[src/rtl/uart_tx_frame.sv]
// ---------------------------------------------------------------------------
// uart_tx_frame
//   Self-contained UART transmit serialiser with its own baud divider.
//   It accepts one byte over a valid/ready handshake and sends one frame:
//   a start bit, DATA_BITS data bits LSB first, an optional parity bit,
//   and STOP_BITS stop bits. Each bit lasts DIV clock cycles.
//
// Ports
//   CLOCK_50  in   sole clock, rising edge
//   reset_n   in   synchronous reset, active-low
//   tx_data   in   payload, captured on accept (tx_valid & tx_ready)
//   tx_valid  in   source has data; the source holds it until accepted
//   tx_ready  out  high only in IDLE
//   tx        out  serial line, idle high, registered
//   busy      out  high from accept until the last stop bit ends
//   load      out  one-cycle pulse in the LOAD state
//   enable    out  one-cycle pulse on the last cycle of every bit period
// ---------------------------------------------------------------------------
module uart_tx_frame #(
    parameter int CLK_HZ     = 50_000_000,
    parameter int BAUD       = 115200,
    parameter int DIV        = (CLK_HZ + BAUD / 2) / BAUD,
    parameter int DATA_BITS  = 8,
    parameter int PARITY_EN  = 0,
    parameter int PARITY_ODD = 0,
    parameter int STOP_BITS  = 1
) (
    input  logic                 CLOCK_50,
    input  logic                 reset_n,
    input  logic [DATA_BITS-1:0] tx_data,
    input  logic                 tx_valid,
    output logic                 tx_ready,
    output logic                 tx,
    output logic                 busy,
    output logic                 load,
    output logic                 enable
);

    // Parameter sanity: refuse to elaborate an unusable configuration.
    if (DIV < 2) begin : g_bad_div
        $error("uart_tx_frame: DIV must be at least 2");
    end
    if (DATA_BITS < 5 || DATA_BITS > 9) begin : g_bad_data_bits
        $error("uart_tx_frame: DATA_BITS must be 5..9");
    end
    if (STOP_BITS < 1 || STOP_BITS > 2) begin : g_bad_stop_bits
        $error("uart_tx_frame: STOP_BITS must be 1 or 2");
    end

    localparam int BAUD_W = (DIV > 1) ? $clog2(DIV) : 1;
    localparam int BIT_W  = 4;
    localparam logic [BAUD_W-1:0] BAUD_LAST = BAUD_W'(DIV - 1);
    localparam logic [BIT_W-1:0]  DATA_LAST = BIT_W'(DATA_BITS - 1);
    localparam logic [BIT_W-1:0]  STOP_LAST = BIT_W'(STOP_BITS - 1);

    typedef enum logic [2:0] {
        IDLE   = 3'd0,
        LOAD   = 3'd1,
        START  = 3'd2,
        DATA   = 3'd3,
        PARITY = 3'd4,
        STOP   = 3'd5
    } state_t;

    state_t                state_q, state_d;
    logic [BAUD_W-1:0]     baud_q, baud_d;
    logic [BIT_W-1:0]      bit_q, bit_d;
    logic [DATA_BITS-1:0]  data_q, data_d;
    logic                  parity_q, parity_d;
    logic                  tx_q, tx_d;
    logic                  tx_ready_q, busy_q, load_q, enable_q;
    logic                  active_q, active_d, bit_end;
    logic [DATA_BITS-1:0]  shifted;

    // Next-state, counters and capture.
    always_comb begin
        // NOTE: every variable gets a default before the case so no path
        // leaves one unassigned, which would otherwise infer a latch.
        state_d  = state_q;
        bit_d    = bit_q;
        data_d   = data_q;
        parity_d = parity_q;

        active_q = state_q inside {START, DATA, PARITY, STOP};
        bit_end  = active_q && (baud_q == BAUD_LAST);
        // The divider only runs while a bit is on the line, so it is
        // already zero on entry to START.
        baud_d   = (active_q && !bit_end) ? baud_q + 1'b1 : '0;

        case (state_q)
            IDLE: begin
                bit_d = '0;
                if (tx_valid) begin
                    data_d   = tx_data;
                    parity_d = (PARITY_ODD != 0) ? ~^tx_data : ^tx_data;
                    state_d  = LOAD;
                end
            end
            LOAD: state_d = START;
            START: begin
                if (bit_end) begin
                    bit_d   = '0;
                    state_d = DATA;
                end
            end
            DATA: begin
                if (bit_end) begin
                    if (bit_q == DATA_LAST) begin
                        bit_d   = '0;
                        state_d = (PARITY_EN != 0) ? PARITY : STOP;
                    end else begin
                        bit_d = bit_q + 1'b1;
                    end
                end
            end
            PARITY: begin
                if (bit_end) begin
                    bit_d   = '0;
                    state_d = STOP;
                end
            end
            STOP: begin
                if (bit_end) begin
                    if (bit_q == STOP_LAST) begin
                        bit_d   = '0;
                        state_d = IDLE;
                    end else begin
                        bit_d = bit_q + 1'b1;
                    end
                end
            end
            default: begin
                bit_d   = '0;
                state_d = IDLE;
            end
        endcase
    end

    // Outputs are computed from the next state and registered, so each
    // output changes on the same edge as the state it belongs to.
    always_comb begin
        shifted  = data_q >> bit_d;
        active_d = state_d inside {START, DATA, PARITY, STOP};
        case (state_d)
            START:   tx_d = 1'b0;
            DATA:    tx_d = shifted[0];
            PARITY:  tx_d = parity_q;
            default: tx_d = 1'b1;
        endcase
    end

    // NOTE: reset is sampled inside the clocked block only (synchronous),
    // and all state uses non-blocking assignments so every register sees
    // the pre-edge values of the others.
    always_ff @(posedge CLOCK_50) begin
        if (!reset_n) begin
            state_q    <= IDLE;
            baud_q     <= '0;
            bit_q      <= '0;
            data_q     <= '0;
            parity_q   <= 1'b0;
            tx_q       <= 1'b1;
            tx_ready_q <= 1'b1;
            busy_q     <= 1'b0;
            load_q     <= 1'b0;
            enable_q   <= 1'b0;
        end else begin
            state_q    <= state_d;
            baud_q     <= baud_d;
            bit_q      <= bit_d;
            data_q     <= data_d;
            parity_q   <= parity_d;
            tx_q       <= tx_d;
            tx_ready_q <= (state_d == IDLE);
            busy_q     <= (state_d != IDLE);
            load_q     <= (state_d == LOAD);
            enable_q   <= active_d && (baud_d == BAUD_LAST);
        end
    end

    assign tx       = tx_q;
    assign tx_ready = tx_ready_q;
    assign busy     = busy_q;
    assign load     = load_q;
    assign enable   = enable_q;

endmodule
[config.mk]
export PLATFORM = ihp-sg13g2
export DESIGN_NAME = uart_tx_frame
export DESIGN_NICKNAME = d
export VERILOG_FILES = /design/src/rtl/uart_tx_frame.sv
export SDC_FILE = /design/constraint.sdc
export NUM_CORES = 1
export LEC_CHECK = 0
export BUFFER_PORTS_ARGS = -buffer_cell sg13g2_buf_1
export CORE_ASPECT_RATIO = 1.5
export CORE_UTILIZATION = 55
export DETAILED_ROUTE_END_ITERATION = 16
export PLACE_DENSITY = 0.77
export RECOVER_POWER = 50
export SETUP_SLACK_MARGIN = 0.4
export SYNTH_ARGS = -nofsm -noshare
export SYNTH_HDL_FRONTEND = slang
export SYNTH_SLANG_ARGS = --single-unit
[constraint.sdc]
create_clock -name CLOCK_50 -period 2.2 [get_ports CLOCK_50]
set_clock_uncertainty 0.1 [all_clocks]
set_input_delay 0.22 -clock CLOCK_50 [delete_from_list [all_inputs] [get_ports CLOCK_50]]
set_output_delay 0.22 -clock CLOCK_50 [all_outputs]
set_load 0.01 [all_outputs]
==> metrics.cfg, run 1 <==
[final_layout]
drive_gt1_frac = 0.06667
fin_nets = 266
design_area_um2 = 3661
n_antenna_cell = 0
area_growth_pct = 14.59

[yosys]
synth_top_area_share = 0.4600
synth_seq_cells = 30
ys_warn_count = 1
ys_top_cells_by_area = dfrbpq_1 46%, mux2_1 5.7%, xnor2_1 5.5%
synth_area_um2 = 3195
synth_compound_area_frac = 0.06471
synthCells = 196
synth_simple_gate_area_frac = 0.2771
synthXorXnorAreaFrac = 0.06814
syn-mean-instance-area_um2 = 16.30
synth_area_leader_cell = dfrbpq_1
synth_comb_area_leader = simple AND/OR/NAND/NOR gates
ys_seq_area_frac = 0.4600
synthMuxAreaShare = 0.08121
synth_cell_type_count = 35

[floorplan]
rows = 24
die_y_um = 128.4
initial_utilization = 0.5688
die-area_um2 = 12480
fp.dieW_um = 97.23
core-area_um2 = 5617
num_tap_cells = 0
pin_count = 16

[clock_tree]
root_buffer = buf_4
path_clk_slew_ps = 40
htree_levels = 3
clockBufferDepth = 2
cts_tree = built
cts-buffers-inserted = 9
cts_sinks = 30
clk_latency_ps = 210

[pwr]
leakage_nw = 131.9
power_density_nw_per_um2 = 315.6
ir_drop_uv = 2164

[critical_path]
timing.rr.start = baud_q[4]
cp.required_ps = 2200
worstSetupPathType = reg2reg
regToRegSetupSlack_ps = 380
critPathArrivalTime_ps = 1830
cp_max_fo = 5
timing.rr.end = tx
cp-end-kind = register
r2r_cells = 8
worstSetupStartpointType = register

[drt]
route.metal4.wl_um = 173
drc = 0
firstDrtPassIters = 4
wl_um = 5043
antenna_left = 0
drt-metal2-wl_um = 2974
post_drt_wl_per_cell_um = 19.78
vias = 1403
viasPerCell = 5.502
drtIter0Drc = 75
wl_metal3_um = 1895

[placed_design]
dpl_cell_area_um2 = 3484
portBuffers = 15
hpwl_um = 3941
pre_cts_ws_ps = 442.0
gp_congestion = 0.4710

[hold_path]
hold_depth = 3
hp-start = tx_data[1]
hp-class = in2reg
hold_end = data_q[1]

[global_routing]
grt_overflow = 0
grt_first_pass_wirelength_um = 8402
grt_usage = 0.06412
antenna_found_initial = 0
grt_max_degree = 9
grt_pass1_vias = 1445

[sta]
tightest_slew_ps = 391.4
drv_slew = 0
fmax_mhz = 548.9
drv_fanout = 0
fin_crit_ps = 1822
relSlewSlack = 0.8439
rsz0062_at_grt = no
setup_viol = 0
fin_crit_sh = 0.8281
fin_tns_setup_ps = 0
hold_viol_final = 0
fin_ws_ps = 378.1

[outcome]
outcome = completed

[flow_run]
cap_violations = 0

==> synthesized netlist by cell type (all sizes together) <==
cell type	count
a22oi	2
nor3	3
nand3	14
nand2b	4
nor2b	7
xnor2	12
or4	1
dfrbpq	30
mux4	1
a221oi	2
and4	1
and2	17
a21o	3
buf	9
xor2	3
o21ai	6
tiehi	1
nor4	2
nand4	7
a21oi	7
nand2	9
mux2	12
and3	2
or2	3
nand3b	4
inv	12
nor2	22
==> metrics by stage <==
| step | power, mW | utilization | cells | hold slack (ps) |
|---|---|---|---|---|
| 4_1_cts | 1.163 | 0.6453 | 249 | 175.9 |
| 6_report | 1.155 | 0.6518 | 255 | 184.5 |
| 3_5_place_dp | 0.8853 | 0.6202 | 238 | 199.3 |
| 5_1_grt | 1.203 | 0.6518 | 255 | 181.9 |
| 3_3_place_gp | 0.8840 | 0.6202 | 238 | 194.7 |
| 2_1_floorplan | 0.8584 | - | 225 | 181.0 |
==> layer usage <==
layer,part of all wire,global-route usage,vias to the layer above
Metal1,-,-,779
Metal2,0.59,0.1798,597
Metal3,0.38,0.08607,27
Metal4,0.034,0.004455,0
Metal5,0,0,-
==> logic make-up after synthesis <==
| logic type | count (synthesis) |
|---|---|
| AND/OR/NAND/NOR | 96 |
| AO/OA/AOI/OAI | 20 |
| multiplexers | 13 |
| other | 1 |
| flip-flops | 30 |
| XOR/XNOR | 15 |
| buffers and inverters | 21 |
==> worst max path at each step <==
stage	startpoint	endpoint	slack (ps)	cells past startpoint
final	baud_q[4]	tx	380	8
after global routing	baud_q[4]	tx	220	8
after CTS	baud_q[4]	tx	420	7
after detailed placement	baud_q[4]	tx	440	7
after global placement	baud_q[4]	tx	490	7
after floorplan	baud_q[4]	tx	630	7
==> what timing repair did <==
item	in CTS	in global routing
setup buffers	0	6
setup endpoints to repair	0	1
hold buffers	0	0
gates resized for setup	0	1
==> area by class of cell <==
cell class | instances | area, um2
Fill cell | 308 | 1956
Multi-Input combinational cell | 144 | 1562
Sequential cell | 30 | 1470
Tie cell | 30 | 217.7
Timing Repair Buffer | 28 | 203.2
Clock buffer | 9 | 130.6
Inverter | 12 | 67.13
Clock inverter | 2 | 10.89
==> power by group <==
part | switching [mW] | total, mW | internal, mW
clock network | 0.124 | 0.276 | 0.152
logic | 0.0547 | 0.102 | 0.0475
registers | 0.0105 | 0.778 | 0.767
==> placed cells by master (no fill, tap or decap), types with 2 or more instances in the layout <==
| cell type | netlist | routed |
|---|---|---|
| a21o_1 | 3 | 3 |
| a21oi_1 | 7 | 7 |
| a221oi_1 | 2 | 2 |
| a22oi_1 | 2 | 2 |
| and2_1 | 17 | 17 |
| buf_1 | 8 | 28 |
| buf_4 | 0 | 9 |
| dfrbpq_1 | 30 | 30 |
| inv_1 | 11 | 13 |
| mux2_1 | 10 | 10 |
| mux2_2 | 2 | 2 |
| nand2_1 | 9 | 9 |
| nand2b_1 | 3 | 3 |
| nand3_1 | 14 | 14 |
| nand3b_1 | 4 | 4 |
| nand4_1 | 7 | 7 |
| nor2_1 | 22 | 22 |
| nor2b_1 | 6 | 5 |
| nor2b_2 | 1 | 2 |
| nor3_1 | 3 | 3 |
| nor4_1 | 1 | 2 |
| o21ai_1 | 6 | 6 |
| or2_1 | 2 | 2 |
| tiehi | 1 | 30 |
| xnor2_1 | 12 | 12 |
| xor2_1 | 3 | 3 |
==> critical path: stages, from the launching register on <==
cell	delay, ps
dfrbpq_1	220
nand3b_1	150
nor4_1	380
buf_1	160
mux2_1	160
nand3_1	110
mux4_1	250
nand2b_1	80
a21o_1	100
==> registers in the layout (all words and copies together) (netlist names) <==
register / cells
baud_q: 9
data_q: 8
bit_q: 4
state_q: 3
busy: 1
enable: 1
load: 1
parity_q: 1
tx: 1
tx_ready: 1
Note: power is estimated with default switching activity, not from simulation.
==> run 2: changes to the inputs <==
Clock period 2.2 ns to 1.8 ns, I/O delays scaled along.
==> run 2 against run 1 <==
Sequential share of layout area shrank 2.0 points; clock-buffer cell count grew 5; worst setup slack worse by 170 ps; cell count grew 9.0%; total power up 27%; register-to-register slack got worse by 170 ps; global-route usage increased by 0.12 points; die area did not move; maximum frequency increased by 14%; hold slack lost 77 ps; critical path type unchanged; largest cell class unchanged.
==> metrics.cfg, run 2 (synthesis gave the netlist of run 1 again) <==
[critical_path]
slowest_stage = mux4_1
path_delay_family = simple AND/OR/NAND/NOR gates
cp_max_fo = 5
critPathArrivalTime_ps = 1590
cp_num_buf_inv = 1
worstSetupStartpointType = register
cp_slowest_stage_delay_ps = 250
cp-end-kind = register
crit_chain = nand2_2, nor4_2, buf_2, mux2_1, nand3_1, mux4_1, nand2b_1, a21o_1
cp.required_ps = 1800
worstSetupPathType = reg2reg

[placed_design]
gp_congestion = 0.4681
portBuffers = 15
hpwl_um = 3838

[global_routing]
grt_first_pass_wirelength_um = 8719
antenna_found_initial = 0
grt_pass1_vias = 1526
grt_usage = 0.06533
grt_max_degree = 9
grt_overflow = 0

[sta]
relSlewSlack = 0.9194
fmax_mhz = 627.8
drv_fanout = 0
fin_crit_ps = 1593
drv_slew = 0
rsz0062_at_grt = yes
hold_viol_final = 0
setup_viol = 0
fin_crit_sh = 0.8849
tightest_slew_ps = 202.0
fin_tns_setup_ps = 0

[drt]
drc = 0
antenna_left = 0
post_drt_wl_per_cell_um = 19.72
firstDrtPassIters = 4
viasPerCell = 5.529
vias = 1537
drtIter0Drc = 130
wl_um = 5482

[pwr]
clkPwrFrac = 0.261
ir_drop_uv = 6061
leakage_nw = 125.3
switching_share = 0.1687
pwr-share-comb = 0.089
report.power.total_mw = 1.463
internal_power_mw = 1.216
netSwitchingPower_mw = 0.2468
pwr-share-seq = 0.650
power_density_nw_per_um2 = 376.5

[final_layout]
drive_gt1_frac = 0.1115
fin_util = 0.6919
fin_nets = 284
largest_reg_flops = 9
layout_common_cells = 46 x buf_1, 30 x tiehi, 24 x dfrbpq_1
area_growth_pct = 21.64
n_antenna_cell = 0
largestRegisters = baud_q (9), data_q (8), bit_q (4)
final_common_cell = buf_1
regMostFlops = baud_q

[clock_tree]
clk_latency_ps = 220
root_buffer = buf_4
path_clk_slew_ps = 40
cts_sinks = 30
cts-buffers-inserted = 9
cts_tree = built
clockBufferDepth = 2
htree_levels = 3
hold_buffers = 0

[hold_path]
hp-class = in2reg

[floorplan]
die_y_um = 128.4
rows = 24
fp.dieW_um = 97.23
core-area_um2 = 5617
initial_utilization = 0.5688
num_tap_cells = 0
die-area_um2 = 12480
pin_count = 16

[flow_run]
cap_violations = 0

[outcome]
outcome = completed

[run 2: changes by cell type in the layout (fill, tap and decap cells not counted), moves of 3 or more]
cell,delta
dfrbpq_2,+6
buf_1,+18
buf_2,+3
dfrbpq_1,-6
[run 2: area by class of cell]
type,instances,area (um2)
repair buffers,46,362.9
clock buffers,14,166.9
multi-input cells,144,1580
inverters,12,67.13
clock inverters,2,10.89
fillers,285,1731
tie cells,30,217.7
flip-flops and latches,30,1481
[run 2: path summary, 6_finish.rpt]
kind / endpoint / slack [ps] / cells past startpoint / from
hold reg to reg: parity_q / 210 / 2 / parity_q
setup / recovery: tx / 210 / 8 / baud_q[5]
hold / removal: baud_q[5] / 110 / 3 / reset_n
setup reg to reg: tx / 210 / 8 / baud_q[5]
[run 2: power by group through the flow]
stage / combinational (mW) / sequential (mW) / clock (mW)
2_1_floorplan: 0.0933 / 0.956 / 0
3_3_place_gp: 0.125 / 0.960 / 0
3_5_place_dp: 0.126 / 0.960 / 0
4_1_cts: 0.130 / 0.950 / 0.392
5_1_grt: 0.146 / 0.952 / 0.420
6_report: 0.130 / 0.950 / 0.382
[run 2: per-stage QoR]
step / setup slack (ps) / hold slack (ps) / area, um2 / std cells
floorplan: 238.7 / 164.6 / 3407 / 225
detailed placement: 151.8 / 199.9 / 3529 / 243
global route: 119.9 / 110.0 / 3886 / 278
global placement: 129.2 / 199.1 / 3529 / 243
finish: 207.2 / 107.4 / 3886 / 278
CTS: 275.2 / 86.58 / 3818 / 272
[run 2: routing by layer]
| metal | global-route usage | wire [um] | vias up | part of all wire |
|---|---|---|---|---|
| Metal5 | 0 | 0 | - | 0 |
| Metal4 | 0.004050 | 440 | 0 | 0.080 |
| Metal3 | 0.08962 | 2024 | 58 | 0.37 |
| Metal2 | 0.1810 | 3017 | 664 | 0.55 |
| Metal1 | - | - | 815 | - |
[run 2: repair_timing]
| item | in CTS | in global routing |
|---|---|---|
| endpoints found under the setup margin | 10 | 7 |
| setup buffers | 13 | 6 |
| pin swaps | 8 | 6 |
| gates resized for setup | 3 | 12 |
[run 2: tightest hold or removal path, stage by stage]
cell and delay (ps):
buf_1 90, nand3_1 60, nor2_1 50
==> run 3: changes to the inputs <==
Settings changed: ABC_AREA set to 1, CORE_ASPECT_RATIO 1.5 to not set.
==> run 3 against run 2 <==
Critical path depth grew 3; global-route usage fell by 0.75 points; sequential share of layout area is 1.1 points higher; combinational power about the same; area after synthesis fell by 3.1%; hold slack worse by 19 ps; core utilization is 1.4 points higher; largest cell class is now registers; highest routed layer unchanged; cell count increased by 7.9%; cell area fell by 3.0%; first-iteration DRC count shrank 60%.
==> metrics.cfg, run 3 <==
[pwr]
netSwitchingPower_mw = 0.2467
clkPwrFrac = 0.235
ir_drop_uv = 7213
pwr-share-seq = 0.672
power_density_nw_per_um2 = 378.8
leakage_nw = 112.3
switching_share = 0.1727
internal_power_mw = 1.182
pwr-share-comb = 0.093

[final_layout]
final_common_cell = buf_1
area_growth_pct = 21.73
regMostFlops = baud_q
fin_nets = 311
n_antenna_cell = 0
layout_common_cells = 37 x buf_1, 36 x inv_1, 30 x tiehi
fin_util = 0.7056
largest_reg_flops = 9
largestRegisters = baud_q (9), data_q (8), bit_q (4)
drive_gt1_frac = 0.1667

[drt]
vias = 1531
route.metal4.wl_um = 120
viasPerCell = 5.103
wl_um = 5001
antenna_left = 0
drc = 0
firstDrtPassIters = 4
wl_metal3_um = 2146
drtIter0Drc = 52
post_drt_wl_per_cell_um = 16.67
drt-metal2-wl_um = 2734

[sta]
fin_crit_ps = 1486
setup_viol = 0
fmax_mhz = 672.9
relSlewSlack = 0.9104
rsz0062_at_grt = yes
fin_crit_sh = 0.8256
tightest_slew_ps = 224.6
hold_viol_final = 0
drv_fanout = 0
fin_tns_setup_ps = 0
drv_slew = 0

[yosys]
synthFlopType = dfrbpq_1
synth_area_um2 = 3097
synth.most_common_cell = inv_1
ys_top_cells_by_area = dfrbpq_1 47%, nand2_1 7.0%, inv_1 6.7%
synth_top_area_share = 0.4745
syn-mean-instance-area_um2 = 13.70
synth_seq_cells = 30
ys_seq_area_frac = 0.4745
synth_area_leader_cell = dfrbpq_1
synthCells = 226
ys_warn_count = 1
synth_cell_type_count = 22
synth_common_cells = 38 x inv_1, 30 x dfrbpq_1, 30 x nand2_1

[global_routing]
antenna_found_initial = 0
grt_first_pass_wirelength_um = 7668
grt_max_degree = 9
grt_pass1_vias = 1480
grt_overflow = 0
grt_usage = 0.05784

[hold_path]
hp-class = in2reg

[critical_path]
worstSetupPathType = reg2reg
cp_num_buf_inv = 3
critPathArrivalTime_ps = 1470
path_delay_family = simple AND/OR/NAND/NOR gates
cp.required_ps = 1780
worstSetupStartpointType = register
cp_max_fo = 7
slowest_stage = nand2_1
cp_slowest_stage_delay_ps = 200
crit_chain = inv_1, nand2_2, nor2_1, nand3_1, buf_1, nand2_1, inv_1, nand2_1, nor3_2, nand3_1, nor3_2
cp-end-kind = register

[clock_tree]
htree_levels = 3
root_buffer = buf_4
clockBufferDepth = 2
clk_latency_ps = 210
cts_tree = built
cts_sinks = 30
path_clk_slew_ps = 40
cts-buffers-inserted = 9
hold_buffers = 0

[floorplan]
die-area_um2 = 12110
die_y_um = 110.0
fp.dieW_um = 110.0
rows = 19
initial_utilization = 0.5796
core-area_um2 = 5343
num_tap_cells = 0
pin_count = 16

[placed_design]
portBuffers = 15
gp_congestion = 0.4828
hpwl_um = 3634

[flow_run]
cap_violations = 0

[outcome]
outcome = completed

run 3: cell types whose count changed after synthesis, moves of 7 or more:
cell     delta
nor2_2      +7
inv_1      +27
nand3_1     +7
mux2_1     -10
nand2_1    +21
nand2_2    +10
and2_1     -16
a21oi_1    +11
run 3: kinds of logic (layout without fill, tap and decap cells):
| family | after synthesis | count (layout) | synth area share |
|---|---|---|---|
| other | 1 | 30 | 0.002343 |
| buffers and inverters | 43 | 88 | 0.07967 |
| AND/OR/NAND/NOR | 113 | 113 | 0.3099 |
| XOR/XNOR | 10 | 10 | 0.04687 |
| AO/OA/AOI/OAI | 29 | 29 | 0.08670 |
| flip-flops | 30 | 30 | 0.4745 |
run 3: cell type report:
| class | count | area, um2 |
|---|---|---|
| Tie cell | 30 | 217.7 |
| Inverter | 40 | 228.6 |
| Clock inverter | 2 | 10.89 |
| Fill cell | 277 | 1573 |
| Clock buffer | 9 | 130.6 |
| Multi-Input combinational cell | 152 | 1437 |
| Timing Repair Buffer | 37 | 268.5 |
| Sequential cell | 30 | 1477 |
run 3: path summary, 6_finish.rpt:
kind	from	end	slack (ps)	depth (start not counted)
setup reg to reg	baud_q[6]	enable	310	11
setup / recovery	baud_q[6]	enable	310	11
hold / removal	tx_data[2]	data_q[2]	90	3
hold reg to reg	data_q[2]	data_q[2]	190	2
run 3: worst register-to-register path: stages (launching register included):
cell	delay, ps
dfrbpq_1	180
inv_1	70
nand2_2	40
nor2_1	30
nand3_1	60
buf_1	90
nand2_1	140
inv_1	80
nand2_1	200
nor3_2	130
nand3_1	120
nor3_2	110
run 3: repair_timing:
action                     in CTS  in global routing
resized for setup               2                 23
setup buffers                   0                 17
setup endpoints to repair       2                  8
pin swaps                       0                 16
run 3: stage by stage:
stage	power, mW	std cells	hold slack, ps	worst slack (ps)	area (um2)
6_report	1.428	300	88.83	314.0	3770
3_3_place_gp	1.092	272	176.8	426.6	3431
4_1_cts	1.433	283	81.20	409.4	3576
2_1_floorplan	1.055	255	166.1	545.4	3308
3_5_place_dp	1.092	272	178.7	408.9	3431
5_1_grt	1.497	300	79.47	165.1	3770
run 3: routing by layer:
layer   up-vias  part of all wire  GRT usage
Metal1      848                 -          -
Metal2      651              0.55     0.1379
Metal3       32              0.43    0.09793
Metal4        0             0.024  0.0003975
Metal5        -                 0          0
run 3: power groups by stage:
stage	clock, mW	combinational (mW)	sequential, mW
after floorplan	0	0.0888	0.967
after global routing	0.385	0.151	0.961
after detailed placement	0	0.124	0.969
after CTS	0.350	0.125	0.959
after global placement	0	0.124	0.968
final	0.336	0.133	0.959
